## src/rtl/pc_and_ir_concatenate.sv

```systemverilog
// Jump-target builder: {PC upper bits, shifted IR immediate}, plus an optionally captured copy.
// Optional feature macro: CONCAT_ALIGN_CHECK_EN (flags captures whose immediate LSB is set).
module pc_and_ir_concatenate #(
  parameter int PC_BITS = 2,
  parameter int IR_BITS = 14
) (
  input  logic                       CLK,
  input  logic                       Reset,
  input  logic [IR_BITS-1:0]         LeftShiftedIR,
  input  logic [PC_BITS-1:0]         TwoBitsPC,
  input  logic                       Load,
  output logic [PC_BITS+IR_BITS-1:0] ConcatenatedOutput,
  output logic [PC_BITS+IR_BITS-1:0] RegisteredOutput,
  output logic                       Valid,
  output logic                       AlignErr
);

  localparam int OUT_BITS = PC_BITS + IR_BITS;

  logic [OUT_BITS-1:0] target_q, target_d;
  logic                valid_q, valid_d;

  // The target is a pure wire: Reset, Load and stored state never touch it.
  assign ConcatenatedOutput = {TwoBitsPC, LeftShiftedIR};

  always_comb begin
    target_d = target_q;
    valid_d  = valid_q;
    if (Load) begin
      target_d = ConcatenatedOutput;
      valid_d  = 1'b1;
    end
  end

  always_ff @(posedge CLK) begin
    if (Reset) begin
      target_q <= '0;
      valid_q  <= 1'b0;
    end else begin
      target_q <= target_d;
      valid_q  <= valid_d;
    end
  end

  assign RegisteredOutput = target_q;
  assign Valid            = valid_q;

`ifdef CONCAT_ALIGN_CHECK_EN
  logic align_q, align_d;

  // A correctly shifted immediate always has LSB 0; the value itself is passed through untouched.
  always_comb begin
    align_d = align_q;
    if (Load) begin
      align_d = LeftShiftedIR[0];
    end
  end

  always_ff @(posedge CLK) begin
    if (Reset) begin
      align_q <= 1'b0;
    end else begin
      align_q <= align_d;
    end
  end

  assign AlignErr = align_q;
`else
  assign AlignErr = 1'b0;
`endif

endmodule

```

## config.mk

```make
export PLATFORM = ihp-sg13g2
export DESIGN_NAME = pc_and_ir_concatenate
export DESIGN_NICKNAME = d
export VERILOG_FILES = /design/src/rtl/pc_and_ir_concatenate.sv
export SDC_FILE = /design/constraint.sdc
export NUM_CORES = 1
export LEC_CHECK = 0
export BUFFER_PORTS_ARGS = -buffer_cell sg13g2_buf_2
export CAP_MARGIN = 40
export CORE_MARGIN = 18
export CORE_UTILIZATION = 35
export CTS_CLUSTER_DIAMETER = 50
export DETAILED_ROUTE_END_ITERATION = 6
export SLEW_MARGIN = 40
export SYNTH_ARGS = -nofsm -noshare
export SYNTH_HDL_FRONTEND = slang
export SYNTH_SLANG_ARGS = --single-unit
```

## constraint.sdc

```tcl
create_clock -name CLK -period 1.09 [get_ports CLK]
set_input_delay 0.218 -clock CLK [delete_from_list [all_inputs] [get_ports CLK]]
set_output_delay 0.218 -clock CLK [all_outputs]
set_load 0.05 [all_outputs]
```

==> summary.md, run 1 <==
| Metric | Value |
|---|---|
| Total CTS buffers | 5 |
| Crit path kind | flop to output port |
| Max-fanout violation count | 0 |
| Max transition margin | just over 90% |
| Residual DRC | 0 |
| Maxcap violations | 0 |
| Combinational share of power | about 18% |
| Yosys reg bits | 17 |
| Slew @ Worst Pin | 0.205 ns |
| Final worst path period need | 0.757 ns |
| Crit path buffers/inverters | 1 |
| Layout Skew | 0 ns |
| Final Hold Violating Endpoints | 0 |
| Via density | 4.52 |
| Outcome | finished clean |
| Top cells by area, synth | dfrbpq_1 (54%), nand2b_1 (9.4%), a21oi_2 (8.5%), buf_1 (8.0%), nand2_1 (7.5%) |
| WL/cell | 22.1 µm |
| Clk pin slew, worst setup/hold paths | ~0.060 ns |
| Int Power | roughly 0.0010 W |
| Row count | 17 |
| Setup TNS | 0 ns |
| Period utilization | between 60% and 70% |
| Pwr Total | about 0.0014 W |
| Synth unique cells | 11 |
| Share of layout cells above drive strength 1 | a little over two fifths |
| TritonCTS Sinks | 17 |
| Post-synth top area share | a little over half |
| Ys Warns | 1 |
| CP Data Required Time | 0.87 ns |
| Initial antenna violation count | 0 |
| Final HPWL DP | about 2.8 mm |
| Mean Syn Cell Area | about 17 µm² |
| Critical path cell sequence | buf_2 |
| First DRT Iteration DRCs | 34 |
| Gr ovfl total | 0 |
| Area leader, netlist | dfrbpq_1 |
| Root Driver | buf_2 |
| Post_cts resized | 0 |
| Cell count after synthesis | 91 |
| Fillcell total | between 200 and 300 |
| Seq pwr share | between 60% and 70% |
| Clock buffer depth | 2 |
| Unrepaired setup endpoints after global routing | false |
| Diodes inserted | 0 |
| Leak pwr | 147 nW |
| Post-Syn Area | between 1500 and 2000 µm² |
| CP peak stage delay | 0.20 ns |
| CP Launch Type | flop |
| Die height | 102 µm |
| Vias in the first global route | between 700 and 800 |
| HP Class | input port to flop |
| Fmax | around 1300 MHz |
| Sw frac | about a quarter |
| Power Density | between 600 and 700 nW/µm² |
| CP max stage cell | dfrbpq_1 |
| Max FO, Critical Path | 2 |
| Family with the most delay on the worst path | flip-flops |
| Clk Latency, worst-skew pair | approximately 0.19 ns |
| Detailed-route wire length | approximately 3.3 mm |
| Clk pwr share | 17.6% |
| Cts hold-fix bufs | 0 |
| Setup repair bufs after CTS | 0 |
| CTS tree | built |
| Switch Pwr | approximately 0.00032 W |
| First-pass GRT wire length | slightly above 5 mm |
| Post-layout nets | 169 |
| Final GP Congestion | between 0.5 and 0.6 |
| Die W | 102 µm |
| Synth-to-Final Area Change | 30.4% |
| Total track usage | 4.60% |
| IO Pins | 53 |
| Post-route ant nets | 0 |
| Detailed-route via count | between 600 and 700 |
| Pin count of the biggest net entering global routing | 9 |
| Tapcell count | 0 |
| Primary FF master, synth | dfrbpq_1 |
| Die area | ~10000 µm² |
| Core box area | between 4000 and 5000 µm² |
| H-Tree Depth | 2 |
| Sequential fraction of the synthesis area | ~54% |
| Peak supply drop | about 5 mV |
| Commonest cells post-synth | buf_1 (17), dfrbpq_1 (17), nand2_1 (16), nand2b_1 (16), a21oi_2 (9) |
| Reg2reg setup slack | roughly 0.62 ns |
| Setup violations, final | 0 |
| Slew Limit Fails | 0 |
| Worst EP arrival | approximately 0.54 ns |
| Drt pass-1 iters | 2 |
| Crit. End Element | output port |
| I/O Buffers | 51 |
| Initial core utilization | about 36% |
[layout by cell type, fill, tap and decap left out]
cell / synthesis / final
tiehi: 1 / 17
inv_1: 0 / 3
dfrbpq_1: 17 / 17
buf_2: 0 / 56
a21oi_1: 7 / 7
nand2b_1: 16 / 16
nand2_1: 16 / 16
buf_1: 17 / 7
a21oi_2: 9 / 9
tielo: 1 / 1
nor2_1: 2 / 2
[cell type report]
| class | instances | area [µm²] | share of cell area (%) |
|---|---|---|---|
| flip-flops and latches | 17 | 833 | 41.5 |
| repair buffers | 58 | 513 | 25.6 |
| multi-input cells | 50 | 470 | 23.4 |
| tie cells | 18 | 131 | 6.50 |
| clock buffers | 5 | 45.4 | 2.26 |
| clock inverters | 3 | 16.3 | 0.813 |
[metrics by stage]
step / std cells / instance area [µm²] / hold slack [ns] / setup WS, ns / utilization, %
after floorplan: 107 / 1660 / 0.320 / 0.473 / -
after global placement: 143 / 1950 / 0.291 / 0.345 / 46.1
after detailed placement: 143 / 1950 / 0.295 / 0.314 / 46.1
after CTS: 151 / 2010 / 0.163 / 0.308 / 47.5
after global routing: 151 / 2010 / 0.166 / 0.281 / 47.5
final: 151 / 2010 / 0.171 / 0.333 / 47.5
[path summary, 6_finish.rpt]
check / from / endpoint / depth (start not counted)
hold reg to reg: Valid / Valid / 2
setup reg to reg: RegisteredOutput[6] / RegisteredOutput[6] / 2
setup / recovery: RegisteredOutput[6] / RegisteredOutput[6] / 1
hold / removal: Reset / RegisteredOutput[1] / 2
[state kept, by name (all words and copies together) (netlist names)]
name	cells
RegisteredOutput	16
Valid	1
[routing by layer]
metal	global-route usage [%]	wire, µm	vias to the layer above
Metal1	-	-	382
Metal2	10.6	1660	300
Metal5	0	0	-
Metal3	8.08	1690	0
Metal4	0	0	0
[power by group through the flow]
stage | clock [W] | combinational (W) | sequential, W
6_report | 0.000242 | 0.000243 | 0.000886
5_1_grt | 0.000281 | 0.000259 | 0.000886
4_1_cts | 0.000256 | 0.000245 | 0.000885
3_5_place_dp | 0 | 0.000245 | 0.000899
3_3_place_gp | 0 | 0.000242 | 0.000898
2_1_floorplan | 0 | 0.000129 | 0.000951
[logic make-up after synthesis]
family,after synthesis,synth area share (%)
AO/OA/AOI/OAI,16,12.6
other,2,0.942
buffers and inverters,22,14.5
flip-flops,17,54.1
AND/OR/NAND/NOR,34,17.9
No activity file was read; power rests on OpenSTA's default activity.
==> run 2: changes to the inputs <==
clock period = 0.8 ns   (was 1.09 ns; I/O delays follow)
==> run 2 against run 1 <==
Clock skew is the same. Flip-flop and latch count is the same. Register-to-register slack lost 0.28 ns. Hold slack lost 0.041 ns. Critical path depth is the same. Critical endpoint is now RegisteredOutput[10]. Largest cell class unchanged. Design area grew 0.36%. Critical path type unchanged. Core utilization grew 0.17 points. Combinational power grew 36%. Via count shrank 2.6%.
==> summary.md, run 2 (synthesized netlist as in run 1, its figures left out) <==
| Metric | Value |
|---|---|
| Outcome | finished clean |
| Peak supply drop | between 5 and 6 mV |
| DRT Metal2 WL | 1.48 mm |
| Drt pass-1 iters | 2 |
| Crit path buffers/inverters | 1 |
| Commonest cells after routing, fill and taps aside | buf_2 (56), dfrbpq_1 (17), tiehi (17) |
| CP Data Required Time | about 0.64 ns |
| H-Tree Depth | 2 |
| Power Density | 924 nW/µm² |
| Post-layout nets | between 150 and 200 |
| Period utilization | 87.9% |
| CP peak stage delay | roughly 0.20 ns |
| Detailed-route wire length | 3.18 mm |
| Crit. End Element | output port |
| Final GP Congestion | between 0.5 and 0.6 |
| Finished Core Util | around 48% |
| IO Pins | 53 |
| Setup TNS | 0 ns |
| Max FO, Critical Path | 2 |
| Tapcell count | 0 |
| Max reg flops | 16 |
| Worst r2r path cells | 2 |
| Max transition margin | a little over nine tenths |
| Die W | about 100 µm |
| Family with the most delay on the worst path | flip-flops |
| HP Class | input port to flop |
| Placed cell areas | between 1500 and 2000 µm² |
| Share of layout cells above drive strength 1 | between 40 and 50% |
| Core box area | around 4200 µm² |
| Initial antenna violation count | 0 |
| Setup violations, final | 0 |
| Final non-filler cell area | between 2000 and 2500 µm² |
| Final worst path period need | about 0.70 ns |
| Worst hold endpoint | RegisteredOutput[9] |
| TritonCTS Sinks | 17 |
| Fmax | approximately 1400 MHz |
| Slew Limit Fails | 0 |
| Diodes inserted | 0 |
| Top sig layer | Metal4 |
| Hold path cells | 2 |
| Detailed-route via count | roughly 660 |
| Clk Latency, worst-skew pair | 0.18 ns |
| Post-route ant nets | 0 |
| Post_cts resized | 0 |
| Pin count of the biggest net entering global routing | 9 |
| Final Hold Violating Endpoints | 0 |
| Die height | roughly 100 µm |
| Die area | 10500 µm² |
| Crit path kind | flop to output port |
| Commonest non-fill, non-tap cell in the layout | buf_2 |
| Hold path startpoint | Reset |
| WL/cell | 21.1 µm |
| Slew @ Worst Pin | ~0.13 ns |
| Reg-to-Reg Start | RegisteredOutput[10] |
| Clk pin slew, worst setup/hold paths | about 0.06 ns |
| Layout Skew | 0 ns |
| First DRT Iteration DRCs | 26 |
| Cts hold-fix bufs | 0 |
| Clock buffer depth | 2 |
| Vias in the first global route | approximately 770 |
| CP Launch Type | flop |
| I/O Buffers | about 50 |
| Max-fanout violation count | 0 |
| Via density | 4.40 |
| Residual DRC | 0 |
| Total track usage | 4.44% |
| Row count | 17 |
| Maxcap violations | 0 |
| Gr ovfl total | 0 |
| Initial core utilization | 36.5% |
| CTS tree | built |
| Critical path cell sequence | buf_2 |
| Root Driver | buf_2 |
| Total CTS buffers | 5 |
| Setup repair bufs after CTS | 0 |
| Hold_ws | around 0.13 ns |
| Leak pwr | 145 nW |
| Routed wl Metal4 | roughly 3 µm |
| Synth-to-Final Area Change | 30.9% |
| Reg-to-reg endpoint | RegisteredOutput[10] |
| Worst EP arrival | 0.54 ns |
| Reg2reg setup slack | between 0.3 and 0.4 ns |
| First-pass GRT wire length | just under 5 mm |
| CP max stage cell | dfrbpq_1 |
| Final HPWL DP | about 2.7 mm |
| Metal3 routed WL | ~1.7 mm |
| Unrepaired setup endpoints after global routing | false |
run 2: changes by cell type in the layout (fill, tap and decap cells not counted):
cell / delta
buf_1: -1
buf_4: +1
run 2: per-layer routing:
| metal | track usage [%] | vias up |
|---|---|---|
| Metal3 | 8.32 | 2 |
| Metal4 | 0 | 0 |
| Metal2 | 9.51 | 281 |
| Metal1 | - | 381 |
| Metal5 | 0 | - |
run 2: worst max-delay path by stage:
| stage | cells after the start | to | slack, ns | start |
|---|---|---|---|---|
| finish | 1 | RegisteredOutput[10] | 0.1 | RegisteredOutput[10] |
| global route | 1 | RegisteredOutput[7] | 0.04 | RegisteredOutput[7] |
| CTS | 1 | RegisteredOutput[10] | 0.08 | RegisteredOutput[10] |
| detailed placement | 4 | RegisteredOutput[7] | 0.08 | Load |
| global placement | 4 | RegisteredOutput[6] | 0.1 | Load |
| floorplan | 2 | RegisteredOutput[10] | 0.20 | RegisteredOutput[10] |
run 2: worst reg2reg max path: stages, from the launching register on:
cell and delay [ns]:
dfrbpq_1 0.20, nand2b_1 0.08, a21oi_2 0.07
run 2: power breakdown:
part	switching, W	internal (W)
Sequential	0.0000141	0.00119
Clock	0.000188	0.000135
Combinational	0.000228	0.000103
Total	0.000430	0.00143
run 2: layout make-up:
type | count | area (µm²)
clock buffer | 5 | 45.4
clock inverter | 3 | 16.3
fill | 274 | 2210
multi-input combinational | 50 | 470
sequential | 17 | 833
tie | 18 | 131
timing repair buffer | 58 | 521
run 2: stage by stage:
stage | setup WS (ns) | cells | total power (W)
after global routing | 0.0401 | 151 | 0.00194
after detailed placement | 0.0829 | 143 | 0.00156
after floorplan | 0.202 | 107 | 0.00147
after global placement | 0.0979 | 143 | 0.00156
final | 0.0966 | 151 | 0.00186
after CTS | 0.0833 | 151 | 0.00188
==> run 3: changes to the inputs <==
ABC_AREA = 1   (was not set)
BUFFER_PORTS_ARGS = -buffer_cell sg13g2_buf_4   (was -buffer_cell sg13g2_buf_2)
==> run 3 against run 2 <==
Hold slack got worse by 0.028 ns. Core utilization increased by 2.3 points. Final cell count is 32% higher. First-iteration DRC count rose by 73%. Die area is 16% higher. Critical path type unchanged. Critical endpoint is now RegisteredOutput[12]. Largest power group unchanged.
==> summary.md, run 3 <==
| Metric | Value |
|---|---|
| Post-synth top area share | 43.3% |
| Layout Skew | 0 ns |
| Post-Syn Area | ~1900 µm² |
| First DRT Iteration DRCs | between 40 and 50 |
| Pin count of the biggest net entering global routing | 9 |
| CP max stage cell | dfrbpq_1 |
| Final Hold Violating Endpoints | 0 |
| Final setup margin | about 0.12 ns |
| Residual DRC | 0 |
| Share of layout cells above drive strength 1 | 40.0% |
| CP Launch Type | flop |
| Ys Warns | 1 |
| Reg2reg setup slack | 0.32 ns |
| Gr ovfl total | 0 |
| Placed cell areas | ~2600 µm² |
| Drt pass-1 iters | 4 |
| Total track usage | approximately 4.6% |
| Switch Pwr | just over 0.0005 W |
| Root Driver | buf_4 |
| Hold path startpoint | Reset |
| Metal3 usage | around 8.3% |
| Fillcell total | 334 |
| Reg-to-Reg Start | RegisteredOutput[8] |
| TritonCTS Sinks | 17 |
| Clock buffer depth | 2 |
| CP Data Required Time | between 0.6 and 0.7 ns |
| Worst r2r path cells | 3 |
| Die area | 12100 µm² |
| WL/cell | 18.5 µm |
| Crit path kind | flop to output port |
| Clk pwr share | 20.8% |
| HP Class | input port to flop |
| Peak supply drop | between 10 and 15 mV |
| Sw frac | between 20% and 30% |
| Sequential fraction of the synthesis area | between 40 and 50% |
| Post_cts resized | 0 |
| Clk Latency, worst-skew pair | about 0.18 ns |
| Setup violations, final | 0 |
| Metal2 usage | between 10% and 20% |
| Combinational share of power | a little under a quarter |
| IO Pins | 53 |
| Area leader, netlist | dfrbpq_1 |
| Tapcell count | 0 |
| Count leader, synth | nand2_1 |
| Crit. End Element | output port |
| First-pass GRT wire length | ~5.9 mm |
| Primary FF master, synth | dfrbpq_1 |
| Max FO, Critical Path | 2 |
| Crit path buffers/inverters | 1 |
| Fmax | around 1500 MHz |
| Final non-filler cell area | ~2600 µm² |
| Total CTS buffers | 5 |
| Metal4 usage | 0% |
| Critical path cell sequence | buf_4 |
| Final HPWL DP | roughly 3.2 mm |
| Worst EP arrival | ~0.52 ns |
| Slew Limit Fails | 0 |
| Worst hold endpoint | Valid |
| Max-fanout violation count | 0 |
| Row count | 19 |
| Yosys reg bits | 17 |
| Clk pin slew, worst setup/hold paths | 0.04 ns |
| Slew @ Worst Pin | around 0.16 ns |
| CTS tree | built |
| Die W | approximately 110 µm |
| Outcome | finished clean |
| Die height | about 110 µm |
| Final GP Congestion | about 0.58 |
| Diodes inserted | 0 |
| Maxcap violations | 0 |
| Top cells by area, synth | dfrbpq_1 (43%), nand2_1 (15%), inv_1 (9.3%), buf_16 (7.1%), nor2b_2 (6.6%) |
| Via density | ~4.2 |
| Post-route ant nets | 0 |
| Pre-CTS setup slack | about 0.094 ns |
| Initial core utilization | a little over a third |
| Cell count after synthesis | 140 |
| CP peak stage delay | approximately 0.20 ns |
| Unrepaired setup endpoints after global routing | false |
| H-Tree Depth | 2 |
| Period utilization | a little over four fifths |
| Hold_ws | a little over 0.1 ns |
| Synth unique cells | 14 |
| Hold path cells | 2 |
| I/O Buffers | just over 50 |
| Max transition margin | between 90% and 100% |
| Power Density | roughly 820 nW/µm² |
| Max reg flops | 16 |
| Setup TNS | 0 ns |
| Pwr Total | around 0.0022 W |
| Commonest non-fill, non-tap cell in the layout | buf_4 |
| Family with the most delay on the worst path | flip-flops |
| Commonest cells after routing, fill and taps aside | buf_4 (57), nand2_1 (39), inv_1 (36) |
| Seq pwr share | between 50 and 60% |
| Gr busiest metal | Metal2 |
| Synth-to-Final Area Change | 37.3% |
| Leak pwr | roughly 180 nW |
| Cts hold-fix bufs | 0 |
| Int Power | between 0.0015 and 0.002 W |
| Core box area | ~5300 µm² |
| Vias in the first global route | slightly above 900 |
| Detailed-route via count | 841 |
| Post-layout nets | around 220 |
| Reg-to-reg endpoint | RegisteredOutput[8] |
| Setup repair bufs after CTS | 0 |
| Commonest cells post-synth | nand2_1 (39), inv_1 (33), buf_1 (17), dfrbpq_1 (17), nor2b_2 (10) |
| Detailed-route wire length | ~3.7 mm |
| Mean Syn Cell Area | about 14 µm² |
| Initial antenna violation count | 0 |
| Final worst path period need | just under 0.7 ns |
==> run 3: power by group through the flow <==
stage / clock [W] / sequential [W] / combinational (W)
floorplan: 0 / 0.00133 / 0.000257
detailed placement: 0 / 0.00124 / 0.000498
global placement: 0 / 0.00124 / 0.000493
finish: 0.000452 / 0.00123 / 0.000494
global route: 0.000516 / 0.00123 / 0.000530
CTS: 0.000465 / 0.00123 / 0.000500
==> run 3: worst max path at each step <==
| stage | to | slack (ns) | cells after the start | from |
|---|---|---|---|---|
| floorplan | RegisteredOutput[10] | 0.19 | 3 | RegisteredOutput[10] |
| global placement | RegisteredOutput[2] | 0.12 | 5 | Load |
| detailed placement | RegisteredOutput[3] | 0.09 | 5 | Load |
| CTS | RegisteredOutput[12] | 0.10 | 1 | RegisteredOutput[12] |
| global route | RegisteredOutput[12] | 0.08 | 1 | RegisteredOutput[12] |
| finish | RegisteredOutput[12] | 0.12 | 1 | RegisteredOutput[12] |
==> run 3: metrics by stage <==
step / std cells / util, %
after floorplan: 156 / -
after global placement: 192 / 48.4
after detailed placement: 192 / 48.4
after CTS: 200 / 50.1
after global routing: 200 / 50.1
final: 200 / 50.1
==> run 3: kinds of logic (layout without fill, tap and decap cells) <==
logic type	count (synthesis)	count (layout)	share of synthesized area (%)
and+or+nand+nor	64	64	29.2
DFF	17	17	43.3
other	2	18	0.755
AOI/OAI and AO/OA	1	1	0.472
buffers and inverters	56	100	26.2
==> run 3: layout make-up <==
cell class              instances  area, µm²  area share, %
inverters                      35        221           8.38
clock buffers                   5       72.6           2.75
multi-input cells              65        572           21.6
tie cells                      18        131           4.95
flip-flops and latches         17        833           31.5
clock inverters                 3       16.3          0.619
repair buffers                 57        795           30.1
==> run 3: routing by layer <==
layer	wire, µm	part of all wire, %
Metal2	1780	48
Metal3	1890	51
Metal4	17	0.46
Metal5	0	0
